==> config.mk <==
export PLATFORM = ihp-sg13g2
export DESIGN_NAME = cache_arbiter_flat
export DESIGN_NICKNAME = d
export VERILOG_FILES = /design/src/rtl/cache_arbiter_if.sv /design/src/rtl/cache_arbiter.sv /design/src/flat_wrapper.sv
export SDC_FILE = /design/constraint.sdc
export NUM_CORES = 1
export LEC_CHECK = 0
export ABC_AREA = 1
export BUFFER_PORTS_ARGS = -buffer_cell sg13g2_buf_2
export CORE_AREA = 30 30 442 445
export CTS_CLUSTER_DIAMETER = 40
export DETAILED_ROUTE_END_ITERATION = 8
export DIE_AREA = 0 0 472 475
export PLACE_DENSITY_LB_ADDON = 0.1
export SYNTH_ARGS = -nofsm -noshare
export SYNTH_HDL_FRONTEND = slang
export SYNTH_SLANG_ARGS = --single-unit
==> constraint.sdc <==
create_clock -name clk -period 1 [get_ports clk]
set_input_delay 0 -clock clk [delete_from_list [all_inputs] [get_ports clk]]
set_output_delay 0 -clock clk [all_outputs]
set_load 0.05 [all_outputs]
==> src/rtl/cache_arbiter_if.sv <==
// Bundles the instruction-cache, data-cache and shared memory-port signals seen by cache_arbiter.
// master is the arbiter's view; slave is the caches' and memory's view.
interface cache_arbiter_if #(
    parameter int LINE_WIDTH = 256,
    parameter int ADDR_WIDTH = 32
);
    logic                  icache_read;
    logic [ADDR_WIDTH-1:0] icache_address;
    logic [LINE_WIDTH-1:0] icache_rdata;
    logic                  icache_resp;

    logic                  dcache_read;
    logic                  dcache_write;
    logic [ADDR_WIDTH-1:0] dcache_address;
    logic [LINE_WIDTH-1:0] dcache_wdata;
    logic [LINE_WIDTH-1:0] dcache_rdata;
    logic                  dcache_resp;

    logic                  pmem_read;
    logic                  pmem_write;
    logic [ADDR_WIDTH-1:0] pmem_address;
    logic [LINE_WIDTH-1:0] pmem_wdata;
    logic [LINE_WIDTH-1:0] pmem_rdata;
    logic                  pmem_resp;

    modport master (
        input  icache_read, icache_address,
        input  dcache_read, dcache_write, dcache_address, dcache_wdata,
        input  pmem_rdata, pmem_resp,
        output icache_rdata, icache_resp,
        output dcache_rdata, dcache_resp,
        output pmem_read, pmem_write, pmem_address, pmem_wdata
    );

    modport slave (
        output icache_read, icache_address,
        output dcache_read, dcache_write, dcache_address, dcache_wdata,
        output pmem_rdata, pmem_resp,
        input  icache_rdata, icache_resp,
        input  dcache_rdata, dcache_resp,
        input  pmem_read, pmem_write, pmem_address, pmem_wdata
    );
endinterface

==> src/rtl/cache_arbiter.sv <==
// Round-robin arbiter sharing one memory port between an instruction cache and a data cache.
// One transaction at a time: grant, serve until pmem_resp, one DONE turnaround cycle, back to IDLE.
module cache_arbiter #(
    parameter int LINE_WIDTH = 256,
    parameter int ADDR_WIDTH = 32
) (
    input  logic                  clk,
    input  logic                  rst_n,
    cache_arbiter_if.master       bus,
    output logic                  busy
);
    typedef enum logic [1:0] {
        IDLE    = 2'd0,
        SERVE_I = 2'd1,
        SERVE_D = 2'd2,
        DONE    = 2'd3
    } state_t;

    state_t                state;
    logic                  last_d;
    logic [ADDR_WIDTH-1:0] addr_q;
    logic [LINE_WIDTH-1:0] wdata_q;
    logic                  rd_q;
    logic                  wr_q;
    logic                  busy_q;

    logic d_req;
    logic grant_i;
    logic grant_d;

    // last_d records the winner of the most recent contended grant only;
    // uncontended grants leave it alone, so contests alternate D, I, D, ...
    assign d_req   = bus.dcache_read | bus.dcache_write;
    assign grant_i = bus.icache_read & (~d_req | last_d);
    assign grant_d = d_req & (~bus.icache_read | ~last_d);

    always_ff @(posedge clk) begin
        if (!rst_n) begin
            state   <= IDLE;
            last_d  <= 1'b0;
            addr_q  <= '0;
            wdata_q <= '0;
            rd_q    <= 1'b0;
            wr_q    <= 1'b0;
            busy_q  <= 1'b0;
        end else begin
            case (state)
                IDLE: begin
                    if (grant_i) begin
                        state  <= SERVE_I;
                        addr_q <= bus.icache_address;
                        rd_q   <= 1'b1;
                        wr_q   <= 1'b0;
                        busy_q <= 1'b1;
                        if (d_req) last_d <= 1'b0;
                    end else if (grant_d) begin
                        // A simultaneous read and write resolves to the write-back.
                        state  <= SERVE_D;
                        addr_q <= bus.dcache_address;
                        rd_q   <= ~bus.dcache_write;
                        wr_q   <= bus.dcache_write;
                        busy_q <= 1'b1;
                        if (bus.dcache_write) wdata_q <= bus.dcache_wdata;
                        if (bus.icache_read)  last_d  <= 1'b1;
                    end
                end
                SERVE_I, SERVE_D: begin
                    if (bus.pmem_resp) begin
                        state <= DONE;
                        rd_q  <= 1'b0;
                        wr_q  <= 1'b0;
                    end
                end
                DONE: begin
                    state  <= IDLE;
                    busy_q <= 1'b0;
                end
                default: begin
                    state  <= IDLE;
                    rd_q   <= 1'b0;
                    wr_q   <= 1'b0;
                    busy_q <= 1'b0;
                end
            endcase
        end
    end

    // Control outputs are forced low while reset is held, even before the reset edge.
    assign bus.pmem_read    = rd_q & rst_n;
    assign bus.pmem_write   = wr_q & rst_n;
    assign busy             = busy_q & rst_n;
    assign bus.pmem_address = addr_q;
    assign bus.pmem_wdata   = wdata_q;

    assign bus.icache_resp  = rst_n & bus.pmem_resp & (state == SERVE_I);
    assign bus.dcache_resp  = rst_n & bus.pmem_resp & (state == SERVE_D);
    assign bus.icache_rdata = bus.pmem_rdata;
    assign bus.dcache_rdata = bus.pmem_rdata;
endmodule

==> src/flat_wrapper.sv <==
// flat-port wrapper written by rule: the top's interface ports become plain ports
module cache_arbiter_flat 
#(
    parameter int LINE_WIDTH = 256,
    parameter int ADDR_WIDTH = 32
)
  (clk, rst_n, busy, bus_icache_read, bus_icache_address, bus_dcache_read, bus_dcache_write, bus_dcache_address, bus_dcache_wdata, bus_pmem_rdata, bus_pmem_resp, bus_icache_rdata, bus_icache_resp, bus_dcache_rdata, bus_dcache_resp, bus_pmem_read, bus_pmem_write, bus_pmem_address, bus_pmem_wdata);
  cache_arbiter_if #(.LINE_WIDTH(LINE_WIDTH), .ADDR_WIDTH(ADDR_WIDTH)) bus_i ();
  input  logic clk;
  input  logic rst_n;
  output logic busy;
  input wire logic [$bits(bus_i.icache_read)-1:0] bus_icache_read;
  input wire logic [$bits(bus_i.icache_address)-1:0] bus_icache_address;
  input wire logic [$bits(bus_i.dcache_read)-1:0] bus_dcache_read;
  input wire logic [$bits(bus_i.dcache_write)-1:0] bus_dcache_write;
  input wire logic [$bits(bus_i.dcache_address)-1:0] bus_dcache_address;
  input wire logic [$bits(bus_i.dcache_wdata)-1:0] bus_dcache_wdata;
  input wire logic [$bits(bus_i.pmem_rdata)-1:0] bus_pmem_rdata;
  input wire logic [$bits(bus_i.pmem_resp)-1:0] bus_pmem_resp;
  output wire logic [$bits(bus_i.icache_rdata)-1:0] bus_icache_rdata;
  output wire logic [$bits(bus_i.icache_resp)-1:0] bus_icache_resp;
  output wire logic [$bits(bus_i.dcache_rdata)-1:0] bus_dcache_rdata;
  output wire logic [$bits(bus_i.dcache_resp)-1:0] bus_dcache_resp;
  output wire logic [$bits(bus_i.pmem_read)-1:0] bus_pmem_read;
  output wire logic [$bits(bus_i.pmem_write)-1:0] bus_pmem_write;
  output wire logic [$bits(bus_i.pmem_address)-1:0] bus_pmem_address;
  output wire logic [$bits(bus_i.pmem_wdata)-1:0] bus_pmem_wdata;
  assign bus_i.icache_read = bus_icache_read;
  assign bus_i.icache_address = bus_icache_address;
  assign bus_i.dcache_read = bus_dcache_read;
  assign bus_i.dcache_write = bus_dcache_write;
  assign bus_i.dcache_address = bus_dcache_address;
  assign bus_i.dcache_wdata = bus_dcache_wdata;
  assign bus_i.pmem_rdata = bus_pmem_rdata;
  assign bus_i.pmem_resp = bus_pmem_resp;
  assign bus_icache_rdata = bus_i.icache_rdata;
  assign bus_icache_resp = bus_i.icache_resp;
  assign bus_dcache_rdata = bus_i.dcache_rdata;
  assign bus_dcache_resp = bus_i.dcache_resp;
  assign bus_pmem_read = bus_i.pmem_read;
  assign bus_pmem_write = bus_i.pmem_write;
  assign bus_pmem_address = bus_i.pmem_address;
  assign bus_pmem_wdata = bus_i.pmem_wdata;
  cache_arbiter #(.LINE_WIDTH(LINE_WIDTH), .ADDR_WIDTH(ADDR_WIDTH)) u_core (.clk(clk), .rst_n(rst_n), .bus(bus_i), .busy(busy));
endmodule
==> results of run 1 <==
## power groups by stage
stage	Combinational [mW]	Sequential (mW)	Clock, mW
2_1_floorplan	7.89	27.4	0
3_3_place_gp	18.5	22.0	0
3_5_place_dp	18.5	22.1	0
4_1_cts	22.5	22.0	26.4
5_1_grt	25.2	22.3	27.1
6_report	23.7	22.0	26.1
## area by class of cell
type / instances / area, µm²
repair buffers: 1224 / 16800
clock buffers: 135 / 5990
fillers: 11500 / 122000
flip-flops and latches: 294 / 14400
clock inverters: 69 / 450
tie cells: 294 / 2130
multi-input cells: 679 / 6520
inverters: 271 / 1530
## worst paths after layout
path                                                              start                                       to  depth (start not counted)  slack [ns]
worst max-delay path                       u_core.state[1]$_SDFFE_PN0P_   u_core.bus.pmem_wdata[81]$_SDFFE_PN0P_                          9       -0.11
worst min-delay path                                bus_pmem_rdata[167]                    bus_icache_rdata[167]                          0     0.00006
worst max register to register             u_core.state[1]$_SDFFE_PN0P_   u_core.bus.pmem_wdata[81]$_SDFFE_PN0P_                          9       -0.11
worst min register to register  u_core.bus.pmem_wdata[117]$_SDFFE_PN0P_  u_core.bus.pmem_wdata[117]$_SDFFE_PN0P_                          2        0.28
## placed cells by master, fill, tap and decap left out, drive strengths merged
cell type    instances
a21o                 1
a21oi              325
and2                 1
buf               1016
dfrbpq             294
dlygate4sd2          1
dlygate4sd3        342
inv                340
nand2               46
nand3                2
nor2                 7
nor3                 6
o21ai              291
tiehi              294
## stage by stage
stage	utilization, %	TNS, ns	hold WS (ns)	setup slack (ns)	instance area (µm²)
2_1_floorplan	-	0	0.110	0.136	29600
4_1_cts	27.4	-7.31	-0.152	-0.0752	46500
6_report	28.2	-6.26	0.0000555	-0.113	47800
3_3_place_gp	19.3	-7.70	0.000269	-0.101	32700
3_5_place_dp	19.3	-6.61	0.000269	-0.161	32700
5_1_grt	28.2	-12.84	0.000471	-0.121	47800
## cells by family after synthesis
group | Yosys count
AOI/OAI and AO/OA | 617
DFF | 294
buffers and inverters | 887
and+or+nand+nor | 62
other | 1
## critical path, delay by kind of cell, from the launching register on
kind / cells / cell delay [ns]
flops: 1 / 0.18
simple gates: 2 / 0.19
buf+inv: 6 / 0.54
compound gates: 1 / 0.07
## flip-flops by register name (all words and copies together), names as in the netlist
signal,count
u_core.bus.pmem_address,32
u_core.bus.pmem_wdata,256
u_core.busy_q,1
u_core.last_d,1
u_core.rd_q,1
u_core.state,2
u_core.wr_q,1
## per-layer routing
metal / share of wire (%) / up-vias / global-route usage (%)
Metal5: 3.4 / - / 1.03
Metal1: - / 7567 / -
Metal2: 45 / 7124 / 17.2
Metal4: 3.0 / 92 / 0.959
Metal3: 49 / 415 / 15.3
## what timing repair did
action | 4_1_cts | 5_1_grt
setup buffers | 26 | 21
resized for setup | 180 | 107
cloned | 0 | 0
pin swaps | 40 | 42
setup endpoints to repair | 161 | 245
endpoints found under the hold margin | 293 | 28
hold buffers | 326 | 17
==> results.tsv, run 1 <==
stage	metric	value	unit
sta	Tmin final	1.11	ns
power	Logic pwr share	33.0	%
power	Peak VDD IR	0.0195	V
routing	via total after detailed routing	15200	
synthesis	simple-gate portion of the synthesized area	1.73	%
routing	Metal2 WL	69100	µm
floorplanning	TAP cells	0	
sta	max-fanout violation count	1	
sta	final hold vios	0	
run_status	failing checks	max-fanout violations, negative setup slack	
floorplanning	row cnt	109	
synthesis	sequential-to-total area share from yosys stat	52.3	%
worst_setup_path	critical path data arrival time	1.35	ns
power	switching power	21.6	mW
synthesis	combinational family with the most area after synthesis	buffers and inverters	
cts	CTS buffer count	123	
floorplanning	Die ar.	224000	µm²
layout	antenna cells	0	
placed_design	HPWL Detailed	133000	µm
cts	clock buffer depth	3	
layout	share of layout cells above drive strength 1	35.9	%
cts	worst skew pair latency	0.38	ns
sta	fmax	898	MHz
placed_design	# port buffers	618	
routing	DR iter-0 viols	635	
global_routing	Overall Global Routing Usage	8.60	%
routing	DRT Pass-1 Iters	4	
routing	DRC viols	0	
synthesis	Synth top cells by count	537 x buf_1, 294 x dfrbpq_1, 291 x o21ai_1	
floorplanning	Starting Density	16.2	%
synthesis	main flop type after synthesis	dfrbpq_1	
global_routing	initial antenna violation count	1	
synthesis	synth warn	1	
worst_setup_path	Critical Path, Cell by Cell	nor2_2 -> nand2_2 -> buf_16 -> buf_2 -> buf_16 -> buf_8 -> buf_8 -> buf_1 -> a21oi_1	
run_status	status	complete, but fails checks	
power	total power	71.9	mW
worst_setup_path	Slowest-stage cell, CP	dfrbpq_2	
sta	Slew headroom	91.1	%
cts	htree depth	4	
floorplanning	die height	475	µm
worst_setup_path	CP startpoint kind	register	
sta	Final period util	111	%
worst_hold_path	Worst Hold Class	in2out	
synthesis	compound-cell area share of the yosys netlist	21.2	%
sta	unrepaired setup endpoints after global routing	yes	
sta	Final Skew	0.0423	ns
floorplanning	IO Count	1387	
routing	WL final	153000	µm
synthesis	most numerous cell in the Yosys netlist	buf_1	
worst_setup_path	Worst path max stage delay	0.18	ns
floorplanning	Core Box Area	169000	µm²
layout	Final Net Count	3469	
worst_setup_path	Worst EP required	1.23	ns
synthesis	Gate Count Post-Synth	1861	
synthesis	dominant cell type by area after synthesis	dfrbpq_1	
placed_design	RD Place Congestion	0.626	
sta	max-slew violations	0	
cts	TritonCTS clock tree	built	
synthesis	Synth top area share	52.3	%
synthesis	xor and xnor fraction of the mapped netlist area	0	%
worst_setup_path	Crit Path Class	reg2reg	
layout	non-filler cells, final	2966	
power	Clock power frac	36.3	%
power	Pwr per Cell Area	1500	nW/µm²
global_routing	first-pass GRT wire length	192000	µm
power	Sequential Power Share	30.6	%
synthesis	Mapped Area	27500	µm²
global_routing	gr ovfl total	0	
job	max-cap viol count	0	
cts	CTS sink count	294	
synthesis	Distinct cells, synth	22	
power	Leakage	8050	nW
synthesis	post-synthesis mux area share	0	%
routing	DR WL Metal3	74500	µm
sta	final-report setup violation count	119	
power	Net Sw Frac	30.0	%
routing	Via density	5.12	
layout	Area Growth Syn to Fin	73.7	%
routing	antenna-violating nets left	0	
worst_setup_path	Critical Path Fanout Max	8	
routing	Metal4 wire len	4600	µm
cts	CTS root buffer	buf_16	
global_routing	vias in the first global route	16600	
power	Int Power	50.3	mW
sta	Slew @ Worst Pin	0.223	ns
routing	average wire per standard cell	51.7	µm
worst_setup_path	nature of the critical path endpoint	register	
floorplanning	Die X	472	µm
synthesis	largest cells by area after synthesis	dfrbpq_1 52%, buf_1 14%, o21ai_1 9.6%, a21oi_1 9.4%, inv_1 5.3%	
synthesis	#FFs+latches synth	294	
sta	PnR worst setup slack	-0.113	ns
synthesis	synthesized area per cell	14.8	µm²
cts	CTS clk-pin slew, worst paths	0.02	ns
global_routing	largest net degree at the start of global routing	17	
placed_design	# placed instances	2378	
Note: power is estimated with default switching activity, not from simulation.
==> run 2: changes to the inputs <==
--- a/config.mk
+++ b/config.mk
@@ -5,12 +5,12 @@
 export SDC_FILE = /design/constraint.sdc
 export NUM_CORES = 1
 export LEC_CHECK = 0
-export ABC_AREA = 1
 export BUFFER_PORTS_ARGS = -buffer_cell sg13g2_buf_2
-export CORE_AREA = 30 30 442 445
+export CAP_MARGIN = 20
+export CORE_AREA = 30 30 449 452
 export CTS_CLUSTER_DIAMETER = 40
 export DETAILED_ROUTE_END_ITERATION = 8
-export DIE_AREA = 0 0 472 475
+export DIE_AREA = 0 0 479 482
 export PLACE_DENSITY_LB_ADDON = 0.1
 export SYNTH_ARGS = -nofsm -noshare
 export SYNTH_HDL_FRONTEND = slang
==> run 2 against run 1 <==
The flow still finishes with violations (max-fanout violations, negative setup slack). Critical path depth shrank 1. Area after synthesis is 3.5% higher. Largest cell class unchanged. Largest power group unchanged. Maximum frequency grew 1.7%. Die area is 3.0% higher. Combinational power decreased by 59%. Cell area is 1.9% lower. Highest routed layer unchanged. Synthesized cell count decreased by 15%.
==> results.tsv, run 2 <==
stage	metric	value	unit	change
floorplanning	row cnt	111		was 109
synthesis	Mapped Area	28500	µm²	was 27500 µm²
routing	DRT Pass-1 Iters	4		unchanged
placed_design	HPWL Detailed	92100	µm	was 133000 µm
placed_design	RD Place Congestion	0.591		was 0.626
job	max-cap viol count	0		unchanged
layout	most common cell after layout, fill and taps aside	buf_2		unchanged
global_routing	first-pass GRT wire length	144000	µm	was 192000 µm
synthesis	dominant cell type by area after synthesis	dfrbpq_1		unchanged
floorplanning	Starting Density	16.2	%	about the same
global_routing	Overall Global Routing Usage	5.98	%	was 8.60%
layout	Area Growth Syn to Fin	64.6	%	was 73.7%
sta	unrepaired setup endpoints after global routing	yes		unchanged
sta	final hold vios	0		unchanged
sta	Slew @ Worst Pin	0.225	ns	was 0.223 ns
worst_setup_path	Worst path max stage delay	0.18	ns	about the same
synthesis	sequential-to-total area share from yosys stat	50.6	%	was 52.3%
sta	setup TNS	-13.61	ns	was -6.26 ns
routing	via total after detailed routing	13100		was 15200
cts	TritonCTS clock tree	built		unchanged
layout	Reg area	14400	µm²	about the same
routing	top sig layer	Metal5		unchanged
worst_setup_path	Most Frequent Cell on Critical Path	buf_8		
synthesis	Gate Count Post-Synth	1578		was 1861
synthesis	synthesized area per cell	18.1	µm²	was 14.8 µm²
sta	fmax	914	MHz	was 898 MHz
floorplanning	Die ar.	231000	µm²	was 224000 µm²
sta	max-fanout violation count	1		unchanged
placed_design	Setup Slack @ Placement	-0.173	ns	was -0.161 ns
worst_setup_path	critical path data arrival time	1.33	ns	was 1.35 ns
worst_setup_path	cell family with most CP delay	buffers and inverters		unchanged
sta	final-report setup violation count	265		was 119
sta	Final Skew	0.0112	ns	was 0.0423 ns
floorplanning	IO Count	1387		unchanged
cts	CTS root buffer	buf_16		unchanged
worst_setup_path	Slowest-stage cell, CP	dfrbpq_2		unchanged
layout	fill count	11900		was 11500
floorplanning	TAP cells	0		unchanged
worst_setup_path	Critical Path, Cell by Cell	nor2_2 -> nand3_1 -> buf_8 -> buf_16 -> buf_8 -> buf_8 -> mux2_1 -> and2_1		was nor2_2 -> nand2_2 -> buf_16 -> buf_2 -> buf_16 -> buf_8 -> buf_8 -> buf_1 -> a21oi_1
sta	max-slew violations	0		unchanged
routing	DR WL Metal3	47300	µm	was 74500 µm
global_routing	largest net degree at the start of global routing	17		unchanged
routing	average wire per standard cell	41.5	µm	was 51.7 µm
cts	htree depth	4		unchanged
routing	DR iter-0 viols	422		was 635
routing	Metal4 wire len	2710	µm	was 4600 µm
sta	Tmin final	1.09	ns	was 1.11 ns
routing	Metal2 WL	58600	µm	was 69100 µm
power	Leakage	8500	nW	was 8050 nW
synthesis	synth warn	1		unchanged
run_status	status	complete, but fails checks		unchanged
floorplanning	die height	482	µm	was 475 µm
synthesis	largest cells by area after synthesis	dfrbpq_1 51%, mux2_1 16%, buf_1 14%, and2_1 8.3%, buf_16 3.7%		was dfrbpq_1 52%, buf_1 14%, o21ai_1 9.6%, a21oi_1 9.4%, inv_1 5.3%
cts	worst skew pair latency	0.35	ns	was 0.38 ns
global_routing	initial antenna violation count	1		unchanged
global_routing	vias in the first global route	15100		was 16600
layout	Finished Cell Area	46900	µm²	was 47800 µm²
cts	CTS clk-pin slew, worst paths	0.02	ns	about the same
synthesis	Synth top cells by count	554 x buf_1, 294 x dfrbpq_1, 261 x and2_1		was 537 x buf_1, 294 x dfrbpq_1, 291 x o21ai_1
synthesis	most numerous cell in the Yosys netlist	buf_1		unchanged
floorplanning	Die X	479	µm	was 472 µm
worst_setup_path	Crit Path Class	reg2reg		unchanged
layout	Final Net Count	3122		was 3469
layout	antenna cells	0		unchanged
worst_setup_path	Critical Path Fanout Max	8		unchanged
floorplanning	Core Box Area	176000	µm²	was 169000 µm²
cts	CTS sink count	294		unchanged
worst_setup_path	worst path bufs/invs	4		was 6
power	Pwr per Cell Area	1160	nW/µm²	was 1500 nW/µm²
worst_hold_path	Worst Hold Class	in2out		unchanged
sta	hold_ws	0.0000547	ns	was 0.0000555 ns
worst_setup_path	Worst EP required	1.24	ns	was 1.23 ns
cts	CTS buffer count	123		unchanged
placed_design	Post-DP Area	33200	µm²	was 32700 µm²
routing	Via density	4.98		was 5.12
global_routing	gr ovfl total	0		unchanged
run_status	failing checks	max-fanout violations, negative setup slack		unchanged
layout	highest-count cells in the layout ignoring fill and taps	637 x buf_2, 323 x dlygate4sd3_1, 294 x tiehi		was 630 x buf_2, 342 x dlygate4sd3_1, 295 x inv_1
sta	Final period util	109	%	was 111%
worst_setup_path	CP startpoint kind	register		unchanged
layout	share of layout cells above drive strength 1	35.5	%	was 35.9%
layout	max reg flops	256		unchanged
sta	Slew headroom	91.0	%	was 91.1%
sta	PnR worst setup slack	-0.0943	ns	was -0.113 ns
synthesis	#FFs+latches synth	294		unchanged
cts	clock buffer depth	3		unchanged
layout	area of the multi-input gates	8700	µm²	was 6520 µm²
power	Peak VDD IR	0.0189	V	was 0.0195 V
routing	WL final	109000	µm	was 153000 µm
routing	DRC viols	0		unchanged
worst_setup_path	nature of the critical path endpoint	register		unchanged
placed_design	# port buffers	618		unchanged
synthesis	Distinct cells, synth	29		was 22
routing	antenna-violating nets left	0		unchanged
synthesis	main flop type after synthesis	dfrbpq_1		unchanged
synthesis	Synth top area share	50.6	%	was 52.3%
## run 2: cell types whose count changed after synthesis, sizes merged, moves of 32 or more
cell | previous run | this run
a21oi | 325 | 37
inv | 271 | 7
and2 | 1 | 261
mux2 | 0 | 257
o21ai | 291 | 67
nand2 | 46 | 3
a221oi | 0 | 32
## run 2: per-stage QoR
stage          std cells  utilization [%]  power (mW)
2_1_floorplan       1871                -        25.4
6_report            2624             26.7        54.4
3_3_place_gp        2062             18.9        26.1
3_5_place_dp        2062             18.9        26.0
4_1_cts             2606             26.2        54.5
5_1_grt             2624             26.7        56.3
## run 2: cells by family after synthesis
kind of cell	count (synthesis)	synth area share, %
compound gates	137	5.00
buf+inv	606	19.0
simple gates	282	9.02
flops	294	50.6
other cells	1	0.0255
mux	257	16.4
xor+xnor	1	0.0510
## run 2: final timing paths
check,start,to,slack (ns),depth (start not counted)
max,u_core.state[0]$_SDFFE_PN0P_,u_core.bus.pmem_wdata[96]$_SDFFE_PN0P_,-0.09,8
min,bus_pmem_rdata[81],bus_icache_rdata[81],0.00005,0
max reg2reg,u_core.state[0]$_SDFFE_PN0P_,u_core.bus.pmem_wdata[96]$_SDFFE_PN0P_,-0.09,8
min reg2reg,u_core.busy_q$_SDFFE_PN0P_,u_core.busy_q$_SDFFE_PN0P_,0.31,2
## run 2: what timing repair did
item / in CTS / in global routing
gates resized for setup: 80 / 56
gates cloned: 0 / 0
setup endpoints to repair: 271 / 293
hold endpoints to repair: 293 / 0
hold buffers: 323 / 0
pin swaps: 43 / 23
setup buffers: 12 / 19
## run 2: layout make-up
type	count	share of cell area, %
repair buffers	1143	32.0
multi-input cells	677	18.5
tie cells	294	4.55
flip-flops and latches	294	30.7
inverters	7	0.0851
clock inverters	64	0.859
clock buffers	145	13.3
## run 2: routing by layer
metal	global-route usage, %	vias to the layer above
Metal5	0.0468	-
Metal4	0.558	14
Metal3	9.63	368
Metal2	14.2	5992
Metal1	-	6699
## run 2: power breakdown
| group | internal (mW) | switching [mW] |
|---|---|---|
| combinational | 5.00 | 4.68 |
| clock | 20.0 | 6.68 |
| sequential | 17.5 | 0.483 |
| total | 42.6 | 11.8 |
==> run 3: changes to the inputs <==
--- a/config.mk
+++ b/config.mk
@@ -11,7 +11,7 @@
 export CTS_CLUSTER_DIAMETER = 40
 export DETAILED_ROUTE_END_ITERATION = 8
 export DIE_AREA = 0 0 479 482
-export PLACE_DENSITY_LB_ADDON = 0.1
+export PLACE_DENSITY_LB_ADDON = 0.3
 export SYNTH_ARGS = -nofsm -noshare
 export SYNTH_HDL_FRONTEND = slang
 export SYNTH_SLANG_ARGS = --single-unit
==> run 3 against run 2 <==
The run still ends with max-fanout violations, negative setup slack unresolved. Global-route usage rose by 0.43 points. Sequential share of layout area increased by 0.77 points. Largest cell class unchanged. Critical path depth rose by 3. Total power shrank 6.6%. Hold slack did not move. Via count is essentially flat. Core utilization fell by 0.60 points. Flip-flop and latch count is the same. Clock power is 13% lower. Clock skew rose by 0.052 ns. Wire length rose by 8.6%. Critical endpoint is now u_core.bus.pmem_wdata[27]$_SDFFE_PN0P_.
==> results.tsv, run 3 (same netlist as run 2, synthesis figures left out) <==
stage	metric	value	unit	change
cts	CTS root buffer	buf_16		unchanged
cts	CTS clk-pin slew, worst paths	0.02	ns	about the same
layout	highest-count cells in the layout ignoring fill and taps	592 x buf_2, 333 x dlygate4sd3_1, 294 x tiehi		was 637 x buf_2, 323 x dlygate4sd3_1, 294 x tiehi
routing	Via density	5.07		was 4.98
worst_setup_path	nature of the critical path endpoint	register		unchanged
worst_setup_path	Worst EP required	1.23	ns	was 1.24 ns
worst_setup_path	Critical Path, Cell by Cell	dlygate4sd3_1 -> buf_2 -> nand2_2 -> nand3_1 -> buf_4 -> buf_8 -> buf_16 -> buf_16 -> buf_16 -> mux2_1 -> and2_1		was nor2_2 -> nand3_1 -> buf_8 -> buf_16 -> buf_8 -> buf_8 -> mux2_1 -> and2_1
layout	fill count	11800		was 11900
sta	Slew headroom	90.8	%	was 91.0%
sta	max-slew violations	0		unchanged
worst_setup_path	Worst path max stage delay	0.41	ns	was 0.18 ns
worst_setup_path	Crit Path Class	in2reg		was reg2reg
routing	DR iter-0 viols	494		was 422
floorplanning	TAP cells	0		unchanged
routing	WL final	118000	µm	was 109000 µm
floorplanning	Die ar.	231000	µm²	unchanged
routing	via total after detailed routing	13100		about the same
cts	htree depth	4		unchanged
layout	Final Net Count	3091		was 3122
job	max-cap viol count	0		unchanged
layout	most common cell after layout, fill and taps aside	buf_2		unchanged
cts	TritonCTS clock tree	built		unchanged
worst_setup_path	Most Frequent Cell on Critical Path	buf_16		was buf_8
floorplanning	Die X	479	µm	unchanged
worst_hold_path	Worst Hold Class	in2out		unchanged
layout	Finished Cell Area	45800	µm²	was 46900 µm²
sta	final hold vios	0		unchanged
power	Pwr per Cell Area	1110	nW/µm²	was 1160 nW/µm²
placed_design	# port buffers	618		unchanged
floorplanning	Core Box Area	176000	µm²	unchanged
floorplanning	Starting Density	16.2	%	unchanged
floorplanning	IO Count	1387		unchanged
sta	PnR worst setup slack	-0.108	ns	was -0.0943 ns
worst_setup_path	Slowest-stage cell, CP	dlygate4sd3_1		was dfrbpq_2
routing	DRC viols	0		unchanged
routing	antenna-violating nets left	0		unchanged
placed_design	RD Place Congestion	0.612		was 0.591
placed_design	HPWL Detailed	100000	µm	was 92100 µm
sta	hold_ws	0.0000547	ns	unchanged
worst_setup_path	r2r setup slk	-0.10	ns	was -0.09 ns
floorplanning	die height	482	µm	unchanged
sta	Final period util	111	%	was 109%
placed_design	Post-DP Area	32700	µm²	was 33200 µm²
worst_setup_path	CP startpoint kind	input pin		was register
global_routing	largest net degree at the start of global routing	17		unchanged
sta	max-fanout violation count	1		unchanged
power	total power	50.8	mW	was 54.4 mW
sta	final-report setup violation count	239		was 265
layout	share of layout cells above drive strength 1	35.1	%	was 35.5%
worst_setup_path	critical path data arrival time	1.33	ns	about the same
sta	unrepaired setup endpoints after global routing	yes		unchanged
cts	worst skew pair latency	0.38	ns	was 0.35 ns
layout	antenna cells	0		unchanged
sta	Tmin final	1.11	ns	was 1.09 ns
cts	CTS buffer count	102		was 123
sta	fmax	903	MHz	was 914 MHz
global_routing	Overall Global Routing Usage	6.41	%	was 5.98%
cts	clock buffer depth	3		unchanged
power	Leakage	8570	nW	was 8500 nW
global_routing	initial antenna violation count	0		was 1
global_routing	first-pass GRT wire length	151000	µm	was 144000 µm
placed_design	Setup Slack @ Placement	-0.601	ns	was -0.173 ns
run_status	failing checks	max-fanout violations, negative setup slack		unchanged
floorplanning	row cnt	111		unchanged
worst_setup_path	Critical Path Fanout Max	8		unchanged
layout	Area Growth Syn to Fin	60.9	%	was 64.6%
run_status	status	complete, but fails checks		unchanged
routing	average wire per standard cell	45.8	µm	was 41.5 µm
power	Peak VDD IR	0.0193	V	was 0.0189 V
sta	Slew @ Worst Pin	0.230	ns	was 0.225 ns
global_routing	vias in the first global route	15000		was 15100
sta	Final Skew	0.0634	ns	was 0.0112 ns
routing	DRT Pass-1 Iters	5		was 4
global_routing	gr ovfl total	0		unchanged
cts	CTS sink count	294		unchanged
layout	max reg flops	256		unchanged
[run 3: repair_timing]
item	4_1_cts	5_1_grt
resized for setup	89	129
setup buffers	12	7
hold buffers	331	2
hold endpoints to repair	293	42
gates cloned	0	0
pin swaps	7	10
setup endpoints to repair	282	217
[run 3: power by group]
part	internal, mW	switching (mW)	total, mW
combinational	4.80	4.67	9.46
sequential	17.6	0.470	18.0
clock	17.2	6.11	23.3
[run 3: stage by stage]
stage / cells / utilization, % / TNS (ns)
finish: 2579 / 26.1 / -13.86
global route: 2579 / 26.1 / -6.95
CTS: 2571 / 25.5 / -9.56
detailed placement: 2054 / 18.6 / -103.42
global placement: 2052 / 18.6 / -94.96
floorplan: 1871 / - / -6.36
[run 3: area by class of cell]
| cell class | instances | area, µm² | area share [%] |
|---|---|---|---|
| Clock buffer | 122 | 5340 | 11.6 |
| Multi-Input combinational cell | 677 | 8690 | 19.0 |
| Tie cell | 294 | 2130 | 4.66 |
| Inverter | 7 | 45.4 | 0.0990 |
| Clock inverter | 52 | 341 | 0.744 |
| Sequential cell | 294 | 14400 | 31.5 |
| Timing Repair Buffer | 1133 | 14900 | 32.4 |
[run 3: path summary, 6_finish.rpt]
check,end,cells past startpoint,from
min,bus_dcache_rdata[218],0,bus_pmem_rdata[218]
max,u_core.bus.pmem_wdata[27]$_SDFFE_PN0P_,11,bus_icache_read
min reg2reg,u_core.wr_q$_SDFFE_PN0P_,2,u_core.wr_q$_SDFFE_PN0P_
max reg2reg,u_core.bus.pmem_wdata[27]$_SDFFE_PN0P_,9,u_core.state[0]$_SDFFE_PN0P_
[run 3: worst max-delay path, delay by kind of cell]
kind                   cells  cell delay (ns)
buffers and inverters      7             0.97
multiplexers               1             0.14
AND/OR/NAND/NOR            3             0.21
[run 3: metal layers]
metal   up-vias  global-route usage (%)  wire (µm)
Metal4       54                   0.681       3540
Metal1     6624                       -          -
Metal3      411                    11.6      57800
Metal2     5992                    13.0      54400
Metal5        -                   0.482       2390
